The PDK used here is ASAP7 with modified .lib files: the timing, capacitance and power values were changed, while the .lef, .gds and wire RC files are unchanged. All results below are for the modified .lib, and differ from what the original PDK gives.

<file path="src/rtl/regfile_wb_arbiter.sv">
// regfile_wb_arbiter
// Shares the register file's single write port between the in-order pipeline
// writeback stage and an out-of-order multiply/divide unit (MDU). MDU results
// are queued in a small FIFO. A 32-bit pending scoreboard stalls decode on
// hazards against outstanding MDU destinations. A wait counter bounds how long
// the FIFO head can be starved by pipeline writes.
// Optional statistics: define REGFILE_ARB_STATS_EN to enable the saturating
// write-port conflict counter; otherwise conflict_cnt is tied to zero.
module regfile_wb_arbiter #(
    parameter int DEPTH    = 4,   // MDU result FIFO entries, power of two 2..16
    parameter int MAX_WAIT = 8    // blocked cycles before the pipeline is held
) (
    input  logic        clk,
    input  logic        rst,
    input  logic        pipe_wb,
    input  logic [4:0]  pipe_wreg,
    input  logic [31:0] pipe_wdata,
    output logic        pipe_hold,
    input  logic        mdu_valid,
    input  logic [4:0]  mdu_wreg,
    input  logic [31:0] mdu_wdata,
    output logic        mdu_ready,
    input  logic        issue_valid,
    input  logic [4:0]  issue_wreg,
    input  logic [4:0]  src1,
    input  logic [4:0]  src2,
    input  logic [4:0]  dst,
    output logic        stall,
    output logic        WB,
    output logic [4:0]  writeReg,
    output logic [31:0] writeData,
    output logic [15:0] conflict_cnt
);

    localparam int PW = $clog2(DEPTH);
    localparam int CW = PW + 1;
    localparam int WW = $clog2(MAX_WAIT + 1);

    typedef enum logic [1:0] {
        GNT_IDLE,
        GNT_PIPE,
        GNT_MDU
    } grant_e;

    grant_e          grant;
    logic [PW-1:0]   wr_ptr_q, wr_ptr_d;
    logic [PW-1:0]   rd_ptr_q, rd_ptr_d;
    logic [CW-1:0]   count_q, count_d;
    logic [4:0]      mem_reg_q  [DEPTH];
    logic [31:0]     mem_data_q [DEPTH];
    logic [WW-1:0]   wait_q, wait_d;
    logic [31:0]     pending_q, pending_d;
    logic            wb_q, wb_d;
    logic [4:0]      wreg_q, wreg_d;
    logic [31:0]     wdata_q, wdata_d;
    logic            fifo_empty, fifo_full, push, pop;
    logic [4:0]      head_reg;
    logic [31:0]     head_data;

    assign fifo_empty = (count_q == '0);
    assign fifo_full  = (count_q == CW'(DEPTH));
    // Full is judged before any pop this cycle, so a push into a full FIFO is
    // refused even when the head is leaving on the same edge.
    assign mdu_ready  = !fifo_full;
    assign push       = mdu_valid && !fifo_full;
    assign pipe_hold  = (wait_q == WW'(MAX_WAIT));
    assign head_reg   = mem_reg_q[rd_ptr_q];
    assign head_data  = mem_data_q[rd_ptr_q];
    assign pop        = (grant == GNT_MDU);

    assign stall = pending_q[src1] | pending_q[src2] | pending_q[dst]
                 | (issue_valid && fifo_full);

    assign WB        = wb_q;
    assign writeReg  = wreg_q;
    assign writeData = wdata_q;

    // Write-port grant: pipeline first unless held for a starved FIFO head.
    always_comb begin
        // NOTE: every always_comb output gets a default first so no path can infer a latch.
        grant = GNT_IDLE;
        if (pipe_wb && !pipe_hold) begin
            grant = GNT_PIPE;
        end else if (!fifo_empty) begin
            grant = GNT_MDU;
        end
    end

    // Next-state for the write register, wait counter, scoreboard and FIFO pointers.
    always_comb begin
        wb_d      = 1'b0;
        wreg_d    = wreg_q;
        wdata_d   = wdata_q;
        wait_d    = '0;
        pending_d = pending_q;
        unique case (grant)
            GNT_PIPE: begin
                wb_d    = (pipe_wreg != 5'd0);
                wreg_d  = pipe_wreg;
                wdata_d = pipe_wdata;
                wait_d  = fifo_empty ? '0 : wait_q + WW'(1);
            end
            GNT_MDU: begin
                wb_d    = (head_reg != 5'd0);
                wreg_d  = head_reg;
                wdata_d = head_data;
                pending_d[head_reg] = 1'b0;
            end
            default: ;
        endcase
        // Applied after the clear: a newly issued op to the same register stays pending.
        if (issue_valid && issue_wreg != 5'd0) begin
            pending_d[issue_wreg] = 1'b1;
        end
        pending_d[0] = 1'b0;

        wr_ptr_d = push ? wr_ptr_q + PW'(1) : wr_ptr_q;
        rd_ptr_d = pop  ? rd_ptr_q + PW'(1) : rd_ptr_q;
        count_d  = count_q + CW'(push) - CW'(pop);
    end

    // Control state with synchronous reset.
    always_ff @(posedge clk) begin
        // NOTE: sequential state uses non-blocking assignments so every register samples pre-edge values.
        if (rst) begin
            wr_ptr_q  <= '0;
            rd_ptr_q  <= '0;
            count_q   <= '0;
            wait_q    <= '0;
            pending_q <= '0;
            wb_q      <= 1'b0;
            wreg_q    <= '0;
            wdata_q   <= '0;
        end else begin
            wr_ptr_q  <= wr_ptr_d;
            rd_ptr_q  <= rd_ptr_d;
            count_q   <= count_d;
            wait_q    <= wait_d;
            pending_q <= pending_d;
            wb_q      <= wb_d;
            wreg_q    <= wreg_d;
            wdata_q   <= wdata_d;
        end
    end

    // FIFO storage written on accepted pushes.
    always_ff @(posedge clk) begin
        // NOTE: the storage array is not reset; the count register alone says which entries are live.
        if (push) begin
            mem_reg_q[wr_ptr_q]  <= mdu_wreg;
            mem_data_q[wr_ptr_q] <= mdu_wdata;
        end
    end

`ifdef REGFILE_ARB_STATS_EN
    logic [15:0] conflict_q;

    // Saturating count of cycles where both writers want the port.
    always_ff @(posedge clk) begin
        if (rst) begin
            conflict_q <= '0;
        end else if (pipe_wb && !fifo_empty && conflict_q != 16'hFFFF) begin
            conflict_q <= conflict_q + 16'd1;
        end
    end

    assign conflict_cnt = conflict_q;
`else
    assign conflict_cnt = 16'd0;
`endif

endmodule

</file>
<file path="config.mk">
export PLATFORM = asap7
export DESIGN_NAME = regfile_wb_arbiter
export DESIGN_NICKNAME = d
export VERILOG_FILES = /design/src/rtl/regfile_wb_arbiter.sv
export SDC_FILE = /design/constraint.sdc
export NUM_CORES = 1
export LEC_CHECK = 0
export BC_NLDM_LIB_FILES = /design/modified/asap7sc7p5t_AO_RVT_FF_nldm_211120.lib /design/modified/asap7sc7p5t_INVBUF_RVT_FF_nldm_220122.lib /design/modified/asap7sc7p5t_OA_RVT_FF_nldm_211120.lib /design/modified/asap7sc7p5t_SIMPLE_RVT_FF_nldm_211120.lib /design/modified/asap7sc7p5t_SEQ_RVT_FF_nldm_220123.lib
export BUFFER_PORTS_ARGS = -buffer_cell BUFx2_ASAP7_75t_R
export CAP_MARGIN = 15
export CORE_ASPECT_RATIO = 1.75
export CORE_UTILIZATION = 50
export CORNER = BC
export DETAILED_ROUTE_END_ITERATION = 16
export PLACE_DENSITY = 0.79
export RECOVER_POWER = 25
export SLEW_MARGIN = 10
export SYNTH_ARGS = -nofsm -noshare
export SYNTH_HDL_FRONTEND = slang
export SYNTH_SLANG_ARGS = --single-unit
</file>
<file path="constraint.sdc">
# times in ps, capacitances in fF
create_clock -name clk -period 500 [get_ports clk]
set_clock_uncertainty 20 [all_clocks]
set_input_delay 125 -clock clk [delete_from_list [all_inputs] [get_ports clk]]
set_output_delay 125 -clock clk [all_outputs]
set_load 2 [all_outputs]
</file>
<file path="asap7_excerpts/config.mk">
# Some lines of asap7/config.mk
# The design's config.mk overrides what is set with ?=.
export DONT_USE_CELLS          = *x1p*_ASAP7* *xp*_ASAP7*
export DONT_USE_CELLS          += SDF* ICG*
export MIN_ROUTING_LAYER       ?= M2
export MIN_CLK_ROUTING_LAYER   ?= M4
export MAX_ROUTING_LAYER       ?= M7
</file>
<file path="asap7_excerpts/tech.lef">
# Some lines of asap7/lef/asap7_tech_1x_201209.lef
LAYER M2
  TYPE ROUTING ;
  DIRECTION HORIZONTAL ;
  WIDTH 0.018 ;
  PITCH 0.045 0.036 ;
END M2
LAYER M3
  TYPE ROUTING ;
  DIRECTION VERTICAL ;
  PITCH 0.036 ;
  WIDTH 0.018 ;
END M3
LAYER M4
  TYPE ROUTING ;
  DIRECTION HORIZONTAL ;
  PITCH 0.048 ;
  WIDTH 0.024 ;
END M4
LAYER M5
  TYPE ROUTING ;
  DIRECTION VERTICAL ;
  PITCH 0.048 ;
  WIDTH 0.024 ;
END M5
LAYER M6
  TYPE ROUTING ;
  DIRECTION HORIZONTAL ;
  PITCH 0.064 ;
  WIDTH 0.032 ;
END M6
LAYER M7
  TYPE ROUTING ;
  DIRECTION VERTICAL ;
  PITCH 0.064 ;
  WIDTH 0.032 ;
  TYPE ROUTING ;
  DIRECTION VERTICAL ;
END M7
# Some lines of asap7/lef/asap7sc7p5t_28_R_1x_220121a.lef
SITE asap7sc7p5t
  CLASS CORE ;
  SIZE 0.054 BY 0.270 ;
END asap7sc7p5t
</file>
<file path="asap7_excerpts/setRC.tcl">
# Some lines of asap7/setRC.tcl
# Resistance in kohm and capacitance in fF, per um of wire. Final timing uses extracted values instead.
set_layer_rc -layer M2 -resistance 4.62311E-02 -capacitance 1.84542E-01
set_layer_rc -layer M3 -resistance 3.63251E-02 -capacitance 1.53955E-01
set_layer_rc -layer M4 -resistance 2.03083E-02 -capacitance 1.89434E-01
set_layer_rc -layer M5 -resistance 1.93005E-02 -capacitance 1.71593E-01
set_layer_rc -layer M6 -resistance 1.18619E-02 -capacitance 1.76146E-01
set_layer_rc -layer M7 -resistance 1.25311E-02 -capacitance 1.47030E-01
set_wire_rc -signal -resistance 3.23151E-02 -capacitance 1.73323E-01
set_wire_rc -clock -resistance 5.13971E-02 -capacitance 1.44549E-01
</file>
<file path="asap7_excerpts/modified/cells.lib">
/* modified .lib: these are not the original PDK's values */
/* Excerpt of the modified library that the flow read. It holds, for a selection of cell families,
   the type with the most total area after synthesis (run 1). It also covers part of the worst setup
   path after synthesis (run 1). Delay tables are given for some arcs of that path, cut to the rows
   and columns near its slews and loads. Further tables are examples, with their first few index
   points only. Units and nominal conditions, the same in each file, are given once. Everything else
   is left out. */
/* /design/modified/asap7sc7p5t_AO_RVT_FF_nldm_211120.lib (modified) */
library (asap7sc7p5t_AO_RVT_FF_nldm_211120) {
  delay_model : table_lookup;
  capacitive_load_unit (1,ff);
  leakage_power_unit : "1pW";
  time_unit : "1ps";
  voltage_unit : "1V";
  input_threshold_pct_fall : 50;
  input_threshold_pct_rise : 50;
  nom_voltage : 0.77;
  output_threshold_pct_fall : 50;
  output_threshold_pct_rise : 50;
  slew_lower_threshold_pct_fall : 10;
  slew_lower_threshold_pct_rise : 10;
  slew_upper_threshold_pct_fall : 90;
  slew_upper_threshold_pct_rise : 90;
  lu_table_template (delay_template_7x7_x1) {
    variable_1 : input_net_transition;
    variable_2 : total_output_net_capacitance;
  }
  power_lut_template (power_template_7x7_x1) {
    variable_1 : input_transition_time;
    variable_2 : total_output_net_capacitance;
  }
  cell (AO21x1_ASAP7_75t_R) {
    area : 0.08748;
    leakage_power () {
      value : 139.426;
    }
    pin (Y) {
      direction : output;
      function : "(A1 * A2) + (B)";
      max_capacitance : 46.08;
      timing () {
        related_pin : "A1";
        timing_sense : positive_unate;
        timing_type : combinational;
        cell_rise (delay_template_7x7_x1) {
          index_1 ("5, 10");
          index_2 ("0.72, 1.44, 2.88");
          values ( \
            "15.2588, 18.0737, 23.1157", \
            "16.3453, 19.1648, 24.2001" \
          );
        }
      }
      internal_power () {
        related_pin : "B";
        when : "(!A1 * !A2)";
        rise_power (power_template_7x7_x1) {
          index_1 ("5, 10, 20");
          index_2 ("0.72, 1.44, 2.88");
          values ( \
            "0.102142, 0.106947, 0.111114", \
            "0.0972372, 0.101191, 0.105504", \
            "0.0943656, 0.0979498, 0.102505" \
          );
        }
      }
    }
    pin (A1) {
      direction : input;
      capacitance : 0.508407;
    }
    pin (A2) {
      direction : input;
      capacitance : 0.520022;
    }
    pin (B) {
      direction : input;
      capacitance : 0.52026;
    }
  }
}
/* /design/modified/asap7sc7p5t_INVBUF_RVT_FF_nldm_220122.lib (modified) */
library (asap7sc7p5t_INVBUF_RVT_FF_nldm_211120) {
  lu_table_template (delay_template_7x7_x1) {
    variable_1 : input_net_transition;
    variable_2 : total_output_net_capacitance;
  }
  cell (BUFx2_ASAP7_75t_R) {
    area : 0.0729;
    leakage_power () {
      value : 130.468;
    }
    pin (Y) {
      direction : output;
      function : "A";
      max_capacitance : 92.16;
    }
    pin (A) {
      direction : input;
      capacitance : 0.571272;
    }
  }
  cell (BUFx6f_ASAP7_75t_R) {
    area : 0.1458;
    pin (Y) {
      direction : output;
      function : "A";
      max_capacitance : 184.32;
      timing () {
        related_pin : "A";
        timing_sense : positive_unate;
        timing_type : combinational;
        cell_rise (delay_template_7x7_x1) {
          index_1 ("5, 10");
          index_2 ("5.76, 11.52");
          values ( \
            "15.5827, 19.1371", \
            "17.4788, 21.0023" \
          );
        }
      }
    }
    pin (A) {
      direction : input;
      capacitance : 1.31983;
    }
  }
  cell (INVx1_ASAP7_75t_R) {
    area : 0.04374;
    leakage_power () {
      value : 74.6911;
    }
    pin (Y) {
      direction : output;
      function : "!A";
      max_capacitance : 46.08;
      timing () {
        related_pin : "A";
        timing_sense : negative_unate;
        timing_type : combinational;
        cell_rise (delay_template_7x7_x1) {
          index_1 ("5, 10");
          index_2 ("0.72, 1.44");
          values ( \
            "5.25102, 7.24765", \
            "6.74533, 8.94786" \
          );
        }
      }
    }
    pin (A) {
      direction : input;
      capacitance : 0.711065;
    }
  }
}
/* /design/modified/asap7sc7p5t_OA_RVT_FF_nldm_211120.lib (modified) */
library (asap7sc7p5t_OA_RVT_FF_nldm_211120) {
  lu_table_template (delay_template_7x7_x1) {
    variable_1 : input_net_transition;
    variable_2 : total_output_net_capacitance;
  }
  cell (OA211x2_ASAP7_75t_R) {
    area : 0.11664;
    leakage_power () {
      value : 115.364;
    }
    pin (Y) {
      direction : output;
      function : "(A1 * B * C) + (A2 * B * C)";
      max_capacitance : 92.16;
    }
    pin (A1) {
      direction : input;
      capacitance : 0.438344;
    }
    pin (A2) {
      direction : input;
      capacitance : 0.462039;
    }
    pin (B) {
      direction : input;
      capacitance : 0.353984;
    }
    pin (C) {
      direction : input;
      capacitance : 0.362281;
    }
  }
  cell (OA21x2_ASAP7_75t_R) {
    area : 0.10206;
    pin (Y) {
      direction : output;
      function : "(A1 * B) + (A2 * B)";
      max_capacitance : 92.16;
      timing () {
        related_pin : "A2";
        timing_sense : positive_unate;
        timing_type : combinational;
        cell_fall (delay_template_7x7_x1) {
          index_1 ("10, 20, 40");
          index_2 ("1.44, 2.88");
          values ( \
            "31.8209, 36.0561", \
            "37.0408, 41.2965", \
            "45.2022, 49.6352" \
          );
        }
      }
    }
    pin (A1) {
      direction : input;
      capacitance : 0.500869;
    }
    pin (A2) {
      direction : input;
      capacitance : 0.525277;
    }
    pin (B) {
      direction : input;
      capacitance : 0.51542;
    }
  }
}
/* /design/modified/asap7sc7p5t_SIMPLE_RVT_FF_nldm_211120.lib (modified) */
library (asap7sc7p5t_SIMPLE_RVT_FF_nldm_250407) {
  lu_table_template (delay_template_7x7) {
    variable_1 : input_net_transition;
    variable_2 : total_output_net_capacitance;
  }
  power_lut_template (power_template_7x7) {
    variable_1 : input_transition_time;
    variable_2 : total_output_net_capacitance;
  }
  cell (AND3x1_ASAP7_75t_R) {
    area : 0.08748;
    cell_leakage_power : 135.413;
    leakage_power () {
      value : 135.413;
    }
    pin (Y) {
      direction : output;
      function : "(A * B * C)";
      max_capacitance : 46.08;
      timing () {
        related_pin : "A";
        timing_sense : positive_unate;
        timing_type : combinational;
        cell_rise (delay_template_7x7) {
          index_1 ("5, 10, 20");
          index_2 ("0.72, 1.44, 2.88");
          values ( \
            "16.6758, 19.386, 24.0139", \
            "18.0052, 20.7004, 25.3211", \
            "20.6405, 23.3498, 27.985" \
          );
        }
      }
    }
    pin (A) {
      direction : input;
      capacitance : 0.725187;
    }
    pin (B) {
      direction : input;
      capacitance : 0.679816;
    }
    pin (C) {
      direction : input;
      capacitance : 0.716413;
    }
  }
  cell (FAx1_ASAP7_75t_R) {
    area : 0.20412;
    cell_leakage_power : 155.61;
    leakage_power () {
      value : 155.61;
    }
    pin (CON) {
      direction : output;
      function : "(!A * !B) + (!A * !CI) + (!B * !CI)";
      max_capacitance : 46.08;
      timing () {
        related_pin : "A";
        timing_sense : negative_unate;
        timing_type : combinational;
        cell_rise (delay_template_7x7) {
          index_1 ("5, 10");
          index_2 ("0.72, 1.44");
          values ( \
            "14.327, 18.1825", \
            "15.7084, 19.5769" \
          );
        }
      }
    }
    pin (SN) {
      direction : output;
      function : "(A * B * !CI) + (A * !B * CI) + (!A * B * CI) + (!A * !B * !CI)";
      max_capacitance : 46.08;
    }
    pin (A) {
      direction : input;
      capacitance : 1.61419;
    }
    pin (B) {
      direction : input;
      capacitance : 1.77116;
    }
    pin (CI) {
      direction : input;
      capacitance : 1.30452;
    }
  }
  cell (NAND2x1_ASAP7_75t_R) {
    area : 0.08748;
    cell_leakage_power : 128.52;
    leakage_power () {
      value : 128.52;
    }
    pin (Y) {
      direction : output;
      function : "(!A) + (!B)";
      max_capacitance : 46.08;
      timing () {
        related_pin : "B";
        timing_sense : negative_unate;
        timing_type : combinational;
        cell_fall (delay_template_7x7) {
          index_1 ("5, 10, 20, 40");
          index_2 ("0.72, 1.44");
          values ( \
            "9.44809, 12.2939", \
            "11.5592, 14.9671", \
            "13.9992, 18.5231", \
            "16.7658, 22.8369" \
          );
        }
      }
      internal_power () {
        related_pin : "B";
        rise_power (power_template_7x7) {
          index_1 ("5, 10");
          index_2 ("0.72, 1.44, 2.88");
          values ( \
            "0.284891, 0.311478, 0.335805", \
            "0.259838, 0.282905, 0.309735" \
          );
        }
      }
    }
    pin (A) {
      direction : input;
      capacitance : 1.14372;
    }
    pin (B) {
      direction : input;
      capacitance : 1.14538;
    }
  }
  cell (NOR2x1_ASAP7_75t_R) {
    area : 0.08748;
    cell_leakage_power : 57.7999;
    leakage_power () {
      value : 57.7999;
    }
    pin (Y) {
      direction : output;
      function : "(!A * !B)";
      max_capacitance : 46.08;
      timing () {
        related_pin : "A";
        timing_sense : negative_unate;
        timing_type : combinational;
        cell_rise (delay_template_7x7) {
          index_1 ("5, 10");
          index_2 ("0.72, 1.44");
          values ( \
            "12.9051, 16.4981", \
            "15.2232, 18.9308" \
          );
        }
      }
    }
    pin (A) {
      direction : input;
      capacitance : 0.806186;
    }
    pin (B) {
      direction : input;
      capacitance : 0.817101;
    }
  }
  cell (OR3x1_ASAP7_75t_R) {
    area : 0.08748;
    cell_leakage_power : 133.964;
    leakage_power () {
      value : 133.964;
    }
    pin (Y) {
      direction : output;
      function : "(A) + (B) + (C)";
      max_capacitance : 46.08;
    }
    pin (A) {
      direction : input;
      capacitance : 0.601399;
    }
    pin (B) {
      direction : input;
      capacitance : 0.564132;
    }
    pin (C) {
      direction : input;
      capacitance : 0.594567;
    }
  }
  cell (OR4x1_ASAP7_75t_R) {
    area : 0.10206;
    pin (Y) {
      direction : output;
      function : "(A) + (B) + (C) + (D)";
      max_capacitance : 46.08;
      timing () {
        related_pin : "B";
        timing_sense : positive_unate;
        timing_type : combinational;
        cell_fall (delay_template_7x7) {
          index_1 ("10, 20, 40");
          index_2 ("1.44, 2.88");
          values ( \
            "36.3809, 42.5862", \
            "39.1967, 45.405", \
            "44.4259, 50.7281" \
          );
        }
      }
      timing () {
        related_pin : "C";
        timing_sense : positive_unate;
        timing_type : combinational;
        cell_fall (delay_template_7x7) {
          index_1 ("10, 20, 40");
          index_2 ("0.72, 1.44, 2.88");
          values ( \
            "34.1938, 37.981, 44.1978", \
            "36.5262, 40.3087, 46.5259", \
            "40.4535, 44.3789, 50.674" \
          );
        }
      }
    }
    pin (A) {
      direction : input;
      capacitance : 0.604376;
    }
    pin (B) {
      direction : input;
      capacitance : 0.564553;
    }
    pin (C) {
      direction : input;
      capacitance : 0.563347;
    }
    pin (D) {
      direction : input;
      capacitance : 0.580008;
    }
  }
  cell (TIELOx1_ASAP7_75t_R) {
    area : 0.04374;
    cell_leakage_power : 2.33999;
    leakage_power () {
      value : 2.33999;
    }
    pin (L) {
      direction : output;
      function : "0";
    }
  }
  cell (XNOR2x2_ASAP7_75t_R) {
    area : 0.16038;
    cell_leakage_power : 226.917;
    leakage_power () {
      value : 226.917;
    }
    pin (Y) {
      direction : output;
      function : "(A * B) + (!A * !B)";
      max_capacitance : 92.16;
      timing () {
        related_pin : "A";
        timing_sense : non_unate;
        timing_type : combinational;
        cell_rise (delay_template_7x7) {
          index_1 ("5, 10, 20");
          index_2 ("1.44, 2.88, 5.76");
          values ( \
            "20.3206, 22.5426, 26.532", \
            "21.4529, 23.6802, 27.6656", \
            "23.4346, 25.6591, 29.6548" \
          );
        }
      }
    }
    pin (A) {
      direction : input;
      capacitance : 0.81168;
    }
    pin (B) {
      direction : input;
      capacitance : 0.760755;
    }
  }
}
/* /design/modified/asap7sc7p5t_SEQ_RVT_FF_nldm_220123.lib (modified) */
library (asap7sc7p5t_SEQ_RVT_FF_nldm_220123) {
  lu_table_template (delay_template_7x7) {
    variable_1 : input_net_transition;
    variable_2 : total_output_net_capacitance;
  }
  power_lut_template (passive_power_template_7x1) {
    variable_1 : input_transition_time;
  }
  cell (DFFHQNx1_ASAP7_75t_R) {
    area : 0.2916;
    leakage_power () {
      value : 192.893;
    }
    pin (QN) {
      direction : output;
      function : "IQN";
      max_capacitance : 46.08;
      timing () {
        related_pin : "CLK";
        timing_sense : non_unate;
        timing_type : rising_edge;
        cell_rise (delay_template_7x7) {
          index_1 ("5, 10");
          index_2 ("0.72, 1.44, 2.88");
          values ( \
            "39.1557, 43.02, 49.3382", \
            "40.9802, 44.7984, 51.1238" \
          );
        }
      }
    }
    pin (CLK) {
      direction : input;
      capacitance : 0.595091;
      internal_power () {
        when : "(!D * !QN)";
        fall_power (passive_power_template_7x1) {
          index_1 ("5, 10, 20");
          values ( \
            "0.489058, 0.485111, 0.481597" \
          );
        }
      }
    }
    pin (D) {
      direction : input;
      capacitance : 0.708339;
    }
    ff (IQN,IQNN) {
      clocked_on : "CLK";
      next_state : "!D";
    }
  }
}
</file>
The following results are with the modified .lib, not the original.
# Word level (Yosys, flattened, before mapping)
# Memories as Yosys holds them, arrays and structs flattened. A register that Yosys moved wholly into a read port is not among the register bits.
# Cells that the tools add are included.
dict set report totals {
  ff_bits 81
  latchBits 0
  mem_bits_rw 148
  rom_bits 0
  in_bits 99
  out_inout_bits 57
  wordCells 71
  memories 2
}
# name words width rd rd_clocked_by_memory_dff wr line_no
set mem_list {}
lappend mem_list {mem_data_q 4 32 1 1 1 50} ;# logic [31:0] mem_data_q [DEPTH];
lappend mem_list {mem_reg_q 4 5 1 1 1 49} ;# logic [4:0] mem_reg_q [DEPTH];
dict set report op_classes {
  add_sub_neg 5
  n_mul 0
  div 0
  order_cmp 7
  n_eq_ne 4
  shifts 0
  muxes 23
  n_bitwise 7
  reduce_logical 14
}
# operator n
set op_table {}
lappend op_table {{$mux 32} 2}
lappend op_table {{$pmux 32 s2} 1}
lappend op_table {{$and 32x32->32} 1}
lappend op_table {{$not 32->32} 1}
lappend op_table {{$or 32x32->32} 1}
lappend op_table {{$lt 5x6->1 const B} 5}
lappend op_table {{$bmux 1 s5} 3}
lappend op_table {{$reduce_bool 5->1} 3}
lappend op_table {{$mux 2} 6}
lappend op_table {{$demux 1 s5} 2}
lappend op_table {{$ge 5x1->1 const B} 2}
lappend op_table {{$pmux 5 s2} 1}
lappend op_table {{$mux 1} 7}
lappend op_table {{$logic_and 1x1->1} 6}
lappend op_table {{$add 2x1->2 const B} 2}
lappend op_table {{$add 4x1->4 const B} 1}
lappend op_table {{$eq 4x4->1 const B} 1}
lappend op_table {{$add 3x1->3} 1}
lappend op_table {{$eq 3x3->1 const B} 1}
lappend op_table {{$logic_not 3->1} 1}
lappend op_table {{$or 1x1->1} 3}
lappend op_table {{$reduce_or 3->1} 1}
lappend op_table {{$sub 3x1->3} 1}
lappend op_table {{$eq 2x1->1 const B} 1}
lappend op_table {{other kinds (5)} 6}

# Logic depth before layout (Yosys ltp)
# Gate-level depths: netlist (run 1).
dict set report depth {
  word_depth 9
  mapped_depth 10
  ltp_nobuf 9
}

# Least setup slack after synthesis (run 1)
# OpenSTA, ideal clock, no wires.
dict set report synth_path {
  path_kind {input port to output port}
  startpoint {in dst[1]}
  endpoint {out stall}
  t_arrival_ps 343.2
  required_ps 355.0
  path_slack_ps 11.8
  path_stages 7
  path_buffers 1
  path_cell_list {BUFx6f > NAND2x1 > OA211x2 > OA21x2 > OA211x2 > OR4x1 > OR4x1}
}
dict set report synth_via {
  elab_chain_len 4
}
# element line_no
set synth_lines {}
lappend synth_lines {{start: declaration} 27} ;# input logic [4:0] dst,
lappend synth_lines {{$bmux 1 s5} 71} ;# assign stall = pending_q[src1] | pending_q[src2] | pending_q[dst]
lappend synth_lines {{$mux 1 (not written as such)} 71}
lappend synth_lines {{$or 1x1->1} 71}
lappend synth_lines {{$or 1x1->1} 72} ;# | (issue_valid && fifo_full);
lappend synth_lines {{end: declaration} 28} ;# output logic stall,
# No other way between the ends. The select of a mux whose other input is x is not followed.

# Worst setup path after layout (run 1)
dict set report layout_path {
  startpoint {in src1[0]}
  endpoint {out stall}
}
dict set report layout_via {
  elab_chain_len 5
}
# element line_no
set layout_lines {}
lappend layout_lines {{start: declaration} 25} ;# input logic [4:0] src1,
lappend layout_lines {{$bmux 1 s5} 71}
lappend layout_lines {{$mux 1 (not written as such)} 71}
lappend layout_lines {{$or 1x1->1 (2 in series)} 71}
lappend layout_lines {{$or 1x1->1} 72}
# No other way between the ends. The select of a mux whose other input is x is not followed.

# Use of the excerpt's cells after synthesis (run 1)
# cell_type n area_um2
set synth_cells_by_type {}
lappend synth_cells_by_type {DFFHQNx1 230 67.068}
lappend synth_cells_by_type {AO21x1 225 19.683}
lappend synth_cells_by_type {NAND2x1 175 15.309}
lappend synth_cells_by_type {NOR2x1 165 14.434}
lappend synth_cells_by_type {OA211x2 116 13.530}
lappend synth_cells_by_type {BUFx2 105 7.654}
lappend synth_cells_by_type {INVx1 163 7.130}
lappend synth_cells_by_type {AND3x1 66 5.774}
lappend synth_cells_by_type {OR3x1 50 4.374}
lappend synth_cells_by_type {OA21x2 10 1.021}
lappend synth_cells_by_type {XNOR2x2 6 0.962}
lappend synth_cells_by_type {OR4x1 7 0.714}
lappend synth_cells_by_type {BUFx6f 2 0.292}
lappend synth_cells_by_type {FAx1 1 0.204}
lappend synth_cells_by_type {TIELOx1 1 0.044}
lappend synth_cells_by_type {{other types (15)} 123 12.860}
lappend synth_cells_by_type {{all cells} 1445 171.053}

# Worst setup path after synthesis (run 1), arc by arc
# OpenSTA, ideal clock, no wires.
dict set report synth_launch {
  path_kind {input port to output port}
  port_arrival_ps 125.0
}
# cell_type pins edges input_slew_ps load_cap_fF arc_delay_ps out_arrival_ps
set synth_arcs {}
lappend synth_arcs {BUFx6f A->Y rise->rise 0.0 10.93 16.9 141.9}
lappend synth_arcs {NAND2x1 B->Y rise->fall 17.3 0.35 11.2 153.1}
lappend synth_arcs {OA211x2 B->Y fall->fall 14.6 0.53 46.6 199.6}
lappend synth_arcs {OA21x2 A2->Y fall->fall 15.6 0.44 31.8 231.4}
lappend synth_arcs {OA211x2 A1->Y fall->fall 10.0 0.56 37.7 269.1}
lappend synth_arcs {OR4x1 C->Y fall->fall 15.7 0.56 34.7 303.8}
lappend synth_arcs {OR4x1 B->Y fall->fall 12.0 2.00 39.4 343.2}
dict set report synth_capture {
  t_arrival_ps 343.2
  required_ps 355.0
  path_slack_ps 11.8
}

The following results are with the modified .lib, not the original.
==> results.sh, run 1 <==
export IMPL_whs_ps=32.60
export IMPL_fin_nets=1629
export IMPL_hold_path_depth=2
export IMPL_post_route_period_util=1.020
export IMPL_timing_final_hold_violations=0
export IMPL_worstPathRequired_ps=355
export IMPL_start_util=0.5053
export IMPL_ir_drop_uv=4523
export IMPL_status="finished with violations"
export IMPL_layout_setup_ws_ps=-9.895
export IMPL_path_class="primary input to primary output"
export IMPL_path_delay_family="compound AO/OA/AOI/OAI gates"
export IMPL_h_tree_depth=1
export IMPL_critPathArrivalTime_ps=365
export IMPL_cts_inserted_buffers=13
export IMPL_grt_pass1_vias=11250
export IMPL_cp_max_fo=21
export IMPL_drive_above_1_share=0.2539
export IMPL_slew_violations=0
export IMPL_p_total_mw=2.643
export IMPL_via_count=12010
export IMPL_rr_startpoint="count_q[1]"
export IMPL_pin_count=156
export IMPL_syn_avg_cell_area_um2=0.1184
export IMPL_worstHoldPathType="flop to flop"
export IMPL_drt_pass1_iter_count=3
export IMPL_yosys_warnings=1
export IMPL_finalSetupViolCount=1
export IMPL_grt_max_degree=81
export IMPL_clkTransAtPathRegs_ps=23
export IMPL_crit_slowest_cell="OA211x2"
export IMPL_row_count=90
export IMPL_static_leakage_power_nw=174.0
export IMPL_m2_usage=0.1916
export IMPL_ys_top_cells_by_count="DFFHQNx1, AO21x1, NAND2x1, NOR2x1, INVx1"
export IMPL_cts_tree="built"
export IMPL_r2r_setup_slack_ps=74
export IMPL_die_area_um2=423.0
export IMPL_cap_viol_max_count=0
export IMPL_violations="setup timing"
export IMPL_yosysSeqAreaShare=0.3921
export IMPL_grt_m3_usage=0.2293
export IMPL_period_needed_ps=509.9
export IMPL_cp_end_kind="primary output"
export IMPL_busiest_layer="M3"
export IMPL_viasPerCell=6.996
export IMPL_synthArstFlopShare=0
export IMPL_place_port_buffers=139
export IMPL_routed_wl_m3_mm=1.897
export IMPL_drc=0
export IMPL_routed_wirelength_mm=3.530
export IMPL_worst_r2r_path_depth=7
export IMPL_use_m4=0.02149
export IMPL_hpwl_mm=2.508
export IMPL_synth_area_top_cells="DFFHQNx1, AO21x1, NAND2x1"
export IMPL_synth_top_area_frac=0.3921
export IMPL_synth_ff_latch_count=230
export IMPL_clock_sinks=230
export IMPL_grt_first_pass_wirelength_mm=5.452
export IMPL_m4_length_um=304
export IMPL_yosysMostFrequentCell="DFFHQNx1"
export IMPL_wl_m2_mm=1.201
export IMPL_relSlewSlack=0.2457
export IMPL_area_growth_pct=9.538
export IMPL_synthFlopType="DFFHQNx1"
export IMPL_grt_util_all_layers=0.09776
export IMPL_fmax_mhz=1961
export IMPL_start_kind="primary input"
export IMPL_startpoint="src1[0]"
export IMPL_crit_chain="BUFx4f > NAND2x1 > OA211x2 > OR3x1 > AO33x2 > AO21x1 > OR4x1 > BUFx3"
export IMPL_die_x_um=15.98
export IMPL_gp_congestion=0.5588
export IMPL_synth_top_cell_by_area="DFFHQNx1"
export IMPL_coreArea_um2=338.5
export IMPL_cts_hold_buf=0
export IMPL_die_h_um=26.47
export IMPL_ant_nets=0
export IMPL_rsz0062_at_grt="yes"
export IMPL_synth_area_um2=171.1
export IMPL_r2r_end="mem_data_q[0][4]"
export IMPL_diodes=0
export IMPL_p_per_area_mw_per_mm2=14100
export IMPL_slowest_delay_ps=54
export IMPL_dr_first_iter_drc_count=282
export IMPL_root_buffer="BUFx8"
export IMPL_clk_path_buf_depth=3
export IMPL_hp_start="rd_ptr_q[1]"
export IMPL_max_slew_worst_pin_slew_ps=241.4
export IMPL_syn_inst=1445
export IMPL_yosysUniqueCellTypes=30
export IMPL_cp_num_buf_inv=2
export IMPL_grt_overflow=0
export IMPL_routedWlPerCell_um=2.057
export IMPL_clk_insertion_delay_late_ps=80
[worst max path at each step]
stage / end / cells after the start
after floorplan: stall / 7
after global placement: stall / 8
after detailed placement: stall / 8
after CTS: stall / 7
after global routing: stall / 7
final: stall / 8
[cell usage in the layout (no fill, tap or decap), drive strengths merged, types with 5 or more instances in the layout]
master,n
DFFHQN,230
AND2,51
OR3,50
OA21,10
AOI21,33
AND4,7
NOR2,165
OR5,6
AND3,66
OR2,6
OR4,7
INV,165
AO21,226
AO32,5
NAND2,175
OA211,116
BUF,185
TIELO,16
XNOR2,6
[cell families (layout without fill, tap and decap cells)]
group                    count (synthesis)  in the layout  share of synthesized area
AND/OR/NAND/NOR                        535            535                     0.2774
AO/OA/AOI/OAI                          393            393                     0.2295
buffers and inverters                  277            353                    0.09206
flip-flops                             230            230                     0.3921
adder cells (fa/ha/maj)                  1              1                   0.001193
other                                    1             16                  0.0002557
XOR/XNOR                                 8              8                   0.007501
[stage by stage]
step	setup WS, ps	instances	instance area, um^2	setup TNS, ps	util
floorplan	11.80	1460	171.7	0	-
global placement	-21.50	1693	181.5	-21.50	0.5361
detailed placement	-24.26	1693	181.5	-24.26	0.5361
CTS	-3.329	1715	187.4	-3.329	0.5536
global route	-14.49	1716	187.4	-14.49	0.5534
finish	-9.895	1716	187.4	-9.895	0.5534
[worst register-to-register path, delay by kind of cell, from the launching register on]
kind | cells | stage delay (ps)
compound gates | 1 | 29
simple gates | 4 | 198
buf+inv | 2 | 113
flops | 1 | 58
[sequential cells by signal, summed over array words and instances (netlist names), named ones only]
register    flops
WB              1
count_q         3
mem_data_q    128
mem_reg_q      20
pending_q      31
rd_ptr_q        2
wait_q          4
wr_ptr_q        2
writeData      32
writeReg        5
[power breakdown]
part	leakage, nW	switching, mW	internal (mW)
Combinational	120	0.575	0.624
Clock	7.72	0.278	0.175
Sequential	46.1	0.197	0.793
Total	174	1.05	1.59
[final cells by class]
class,instances,area (um^2)
clock buffers,17,4.374
clock inverters,5,1.254
inverters,163,7.130
fillers,1780,151.2
multi-input cells,937,88.25
repair buffers,168,13.27
tie cells,16,0.6998
well taps,180,5.249
flip-flops and latches,230,67.14
[what timing repair did]
item / in CTS / in global routing
resized for setup: 13 / 0
setup buffers: 0 / 1
pin swaps: 5 / 2
endpoints found under the setup margin: 1 / 1
[metal layers]
layer	vias to the layer above	part of all wire
M7	-	0
M6	0	0
M5	0	0.036
M4	106	0.086
M3	631	0.54
M2	6370	0.34
M1	4898	-
Note: power is estimated with default switching activity, not from simulation.
==> inputs of run 2 (changes only) <==
- ABC_AREA: unset -> 1
- PLACE_DENSITY: 0.79 -> 0.78
The following results are with the modified .lib, not the original.
==> results.sh, run 2 <==
export IMPL_timing_final_hold_violations=0
export IMPL_clk_insertion_delay_late_ps=78
export IMPL_cts_tree="built"
export IMPL_synth_area_top_cells="DFFHQNx1, AOI21x1, AND2x2"
export IMPL_routed_wl_m3_mm=2.069
export IMPL_clock_sinks=230
export IMPL_slew_violations=0
export IMPL_period_needed_ps=483.7
export IMPL_pin_count=156
export IMPL_diodes=0
export IMPL_largest_reg_flops=128
export IMPL_die_area_um2=442.8
export IMPL_cts_inserted_buffers=13
export IMPL_m4_length_um=385
export IMPL_status="finished, final reports clean"
export IMPL_critPathArrivalTime_ps=339
export IMPL_yosysMostFrequentCell="INVx1"
export IMPL_cap_viol_max_count=0
export IMPL_ys_top_cells_by_count="INVx1, DFFHQNx1, AOI21x1, AND2x2, AO21x1"
export IMPL_synth_top_cell_by_area="DFFHQNx1"
export IMPL_grt_max_degree=56
export IMPL_gp_congestion=0.6422
export IMPL_place_port_buffers=139
export IMPL_row_count=92
export IMPL_static_leakage_power_nw=183.7
export IMPL_grt_pass1_vias=11920
export IMPL_path_class="primary input to primary output"
export IMPL_cp_max_fo=13
export IMPL_drc=0
export IMPL_grt_util_all_layers=0.1072
export IMPL_relSlewSlack=0.3004
export IMPL_root_buffer="BUFx8"
export IMPL_syn_inst=1518
export IMPL_wl_m2_mm=1.215
export IMPL_yosysUniqueCellTypes=26
export IMPL_grt_first_pass_wirelength_mm=6.066
export IMPL_ir_drop_uv=4242
export IMPL_cts_hold_buf=0
export IMPL_grt_overflow=0
export IMPL_worstHoldPathType="flop to flop"
export IMPL_final_cell_mix="INVx1, DFFHQNx1, AOI21x1"
export IMPL_max_slew_worst_pin_slew_ps=223.9
export IMPL_yosys_warnings=1
export IMPL_area_growth_pct=8.741
export IMPL_regMostFlops="mem_data_q"
export IMPL_coreArea_um2=355.5
export IMPL_clkTransAtPathRegs_ps=17
export IMPL_ant_nets=0
export IMPL_post_route_period_util=0.9674
export IMPL_synthFlopType="DFFHQNx1"
export IMPL_synth_top_area_frac=0.3727
export IMPL_fmax_mhz=2067
export IMPL_start_kind="primary input"
export IMPL_start_util=0.5063
export IMPL_cts_post_setup_buffers_inserted=0
export IMPL_synth_ff_latch_count=230
export IMPL_drt_pass1_iter_count=4
export IMPL_viasPerCell=7.007
export IMPL_routed_wirelength_mm=3.925
export IMPL_layout_commonest_cell="INVx1"
export IMPL_synthArstFlopShare=0
export IMPL_h_tree_depth=1
export IMPL_worstPathRequired_ps=355
export IMPL_cp_end_kind="primary output"
export IMPL_fin_tns_setup_ps=0
export IMPL_utilization=0.5506
export IMPL_dr_first_iter_drc_count=195
export IMPL_cts_resized=0
export IMPL_die_h_um=27.10
export IMPL_fin_nets=1705
export IMPL_synth_area_um2=180.0
export IMPL_die_x_um=16.34
export IMPL_routedWlPerCell_um=2.187
export IMPL_drive_above_1_share=0.2793
export IMPL_finalSetupViolCount=0
export IMPL_via_count=12580
export IMPL_yosysSeqAreaShare=0.3727
export IMPL_rsz0062_at_grt="no"
export IMPL_p_per_area_mw_per_mm2=12670
export IMPL_hpwl_mm=2.932
export IMPL_clk_path_buf_depth=3
export IMPL_syn_avg_cell_area_um2=0.1186
==> run 2: layout make-up <==
type	instances	area [um^2]
fill	1932	159.8
tie	16	0.6998
multi-input combinational	940	94.52
clock buffer	18	4.491
inverter	243	10.63
timing repair buffer	161	12.32
tap	184	5.365
sequential	230	67.10
clock inverter	3	0.5832
==> run 2: worst paths after layout <==
| path | startpoint | endpoint | slack [ps] | depth (start not counted) |
|---|---|---|---|---|
| setup / recovery | src1[0] | stall | 16 | 11 |
| hold / removal | mem_data_q[3][22] | mem_data_q[3][22] | 22 | 1 |
| setup reg to reg | wait_q[0] | pending_q[7] | 70 | 9 |
| hold reg to reg | mem_data_q[3][22] | mem_data_q[3][22] | 22 | 1 |
==> run 2: logic make-up after synthesis <==
family                   count (synthesis)  synth area share
flip-flops                             230            0.3727
adder cells (fa/ha/maj)                  1          0.001134
AO/OA/AOI/OAI                          513            0.3126
XOR/XNOR                                 3          0.002673
AND/OR/NAND/NOR                        423            0.2091
buffers and inverters                  347            0.1016
other                                    1         0.0002430
==> run 2: power breakdown <==
group          internal (mW)  leakage (nW)  switching (mW)
combinational          0.472           130           0.647
sequential             0.777          45.9           0.138
clock                  0.175          7.39           0.271
==> run 2: layer usage <==
layer / part of all wire / vias up / track usage
M4: 0.098 / 142 / 0.02385
M3: 0.53 / 658 / 0.2401
M1: - / 5016 / -
M6: 0 / 0 / 0
M5: 0.065 / 0 / 0.04654
M7: 0 / - / 0
M2: 0.31 / 6761 / 0.2072
==> run 2: per-stage QoR <==
| stage | power [mW] | hold slack (ps) | setup slack (ps) | area, um^2 | cells |
|---|---|---|---|---|---|
| after floorplan | 1.877 | 20.52 | 29.14 | 180.6 | 1533 |
| after global placement | 2.036 | 21.50 | 26.09 | 190.8 | 1774 |
| after detailed placement | 2.048 | 21.74 | 20.24 | 190.8 | 1774 |
| after CTS | 2.485 | 21.94 | 19.85 | 195.8 | 1795 |
| after global routing | 2.576 | 22.32 | 8.620 | 195.7 | 1795 |
| final | 2.480 | 21.69 | 16.32 | 195.7 | 1795 |
==> run 2: critical path: stages <==
cell     delay, ps
BUFx2           14
INVx1           43
NAND2x1         22
AND2x2          25
OAI21x1         17
AOI21x1         14
OAI21x1         18
AND3x1          21
AND2x2          15
INVx1            5
BUFx2           18
==> inputs of run 3 (changes only) <==
- CORE_UTILIZATION: 50 -> 60
- CTS_BUF_LIST: unset -> BUFx4_ASAP7_75t_R BUFx8_ASAP7_75t_R BUFx16f_ASAP7_75t_R
- PLACE_DENSITY: 0.78 -> 0.9
The following results are with the modified .lib, not the original.
==> results.sh, run 3 (synthesis gave the netlist of run 2 again) <==
export IMPL_status="finished, final reports clean"
export IMPL_dr_first_iter_drc_count=223
export IMPL_cts_resized=0
export IMPL_cp_end_kind="primary output"
export IMPL_cts_inserted_buffers=13
export IMPL_relSlewSlack=0.09802
export IMPL_coreArea_um2=295.2
export IMPL_drc=0
export IMPL_cts_hold_buf=0
export IMPL_period_needed_ps=484.1
export IMPL_postLayoutCellArea_um2=195.1
export IMPL_critPathArrivalTime_ps=339
export IMPL_slew_violations=0
export IMPL_cts_tree="built"
export IMPL_via_count=12570
export IMPL_whs_ps=21.92
export IMPL_p_total_mw=2.482
export IMPL_ir_drop_uv=4080
export IMPL_start_util=0.6098
export IMPL_grt_max_degree=72
export IMPL_routed_wirelength_mm=3.815
export IMPL_area_growth_pct=8.425
export IMPL_start_kind="primary input"
export IMPL_layout_setup_ws_ps=15.87
export IMPL_root_buffer="BUFx8"
export IMPL_diodes=0
export IMPL_die_area_um2=376.0
export IMPL_path_class="primary input to primary output"
export IMPL_routedWlPerCell_um=2.146
export IMPL_clkTransAtPathRegs_ps=20
export IMPL_die_h_um=24.91
export IMPL_fin_nets=1703
export IMPL_instances_no_fill=1778
export IMPL_dp_slack_ps=21.12
export IMPL_static_leakage_power_nw=183.1
export IMPL_row_count=84
export IMPL_p_per_area_mw_per_mm2=12720
export IMPL_max_slew_worst_pin_slew_ps=288.6
export IMPL_grt_pass1_vias=12010
export IMPL_cp_max_fo=13
export IMPL_fillers=1480
export IMPL_h_tree_depth=1
export IMPL_drive_above_1_share=0.2795
export IMPL_placedInstanceArea_um2=190.1
export IMPL_clk_insertion_delay_late_ps=78
export IMPL_cts_post_setup_buffers_inserted=0
export IMPL_dp_cells=1756
export IMPL_grt_first_pass_wirelength_mm=5.955
export IMPL_grt_overflow=0
export IMPL_hpwl_mm=2.821
export IMPL_timing_final_hold_violations=0
export IMPL_worstPathRequired_ps=355
export IMPL_rsz0062_at_grt="no"
export IMPL_fmax_mhz=2066
export IMPL_viasPerCell=7.071
export IMPL_layout_commonest_cell="INVx1"
export IMPL_final_cell_mix="INVx1, DFFHQNx1, AOI21x1"
export IMPL_finalSetupViolCount=0
export IMPL_grt_util_all_layers=0.1217
export IMPL_clk_path_buf_depth=3
export IMPL_regMostFlops="mem_data_q"
export IMPL_place_port_buffers=139
export IMPL_clock_sinks=230
export IMPL_worstHoldPathType="flop to flop"
export IMPL_cap_viol_max_count=0
export IMPL_utilization=0.6611
export IMPL_drt_pass1_iter_count=4
export IMPL_pin_count=156
export IMPL_die_x_um=15.09
export IMPL_fin_tns_setup_ps=0
export IMPL_largest_reg_flops=128
export IMPL_ant_nets=0
export IMPL_gp_congestion=0.6774
export IMPL_post_route_period_util=0.9683
-- run 3: cell count changes in the layout (fill, tap and decap cells not counted), sizes merged --
cell | previous run | this run
INV | 245 | 248
BUF | 179 | 174
CKINVDC | 1 | 2
-- run 3: routing by layer --
layer	up-vias	global-route usage	routed length [um]
M1	5013	-	-
M7	-	0.002695	9
M3	762	0.2762	2036
M6	4	0	1
M4	145	0.02342	389
M5	4	0.04579	223
M2	6645	0.2391	1155
-- run 3: report_power, final --
part	leakage, nW	internal, mW	switching (mW)
Clock	7.47	0.168	0.277
Sequential	45.9	0.778	0.140
Combinational	130	0.471	0.647
Total	183	1.42	1.06
-- run 3: final cells by class --
class                           instances  area (um^2)  share of cell area
Clock buffer                           15        4.155             0.02129
Timing Repair Buffer                  159        12.03             0.06164
Sequential cell                       230        67.10              0.3438
Tap cell                              168        4.899             0.02510
Clock inverter                          7        1.094            0.005604
Multi-Input combinational cell        940        94.54              0.4845
Tie cell                               16       0.6998            0.003586
Inverter                              243        10.63             0.05447
-- run 3: worst paths after layout --
path               startpoint          endpoint  slack [ps]  cells after the start
max                   src1[0]             stall          16                     12
min          mem_data_q[3][1]  mem_data_q[3][1]          22                      1
max reg2reg        count_q[0]  mem_data_q[3][7]          70                      8
min reg2reg  mem_data_q[3][1]  mem_data_q[3][1]          22                      1
-- run 3: critical path: stages --
cell      delay (ps)
BUFx2             14
INVx1             39
NAND2x1           35
AND2x2            20
OAI21x1           13
AOI21x1           15
INVx1              9
AOI21x1           12
AOI211x1          12
AND2x2            19
INVx1              5
BUFx2             17
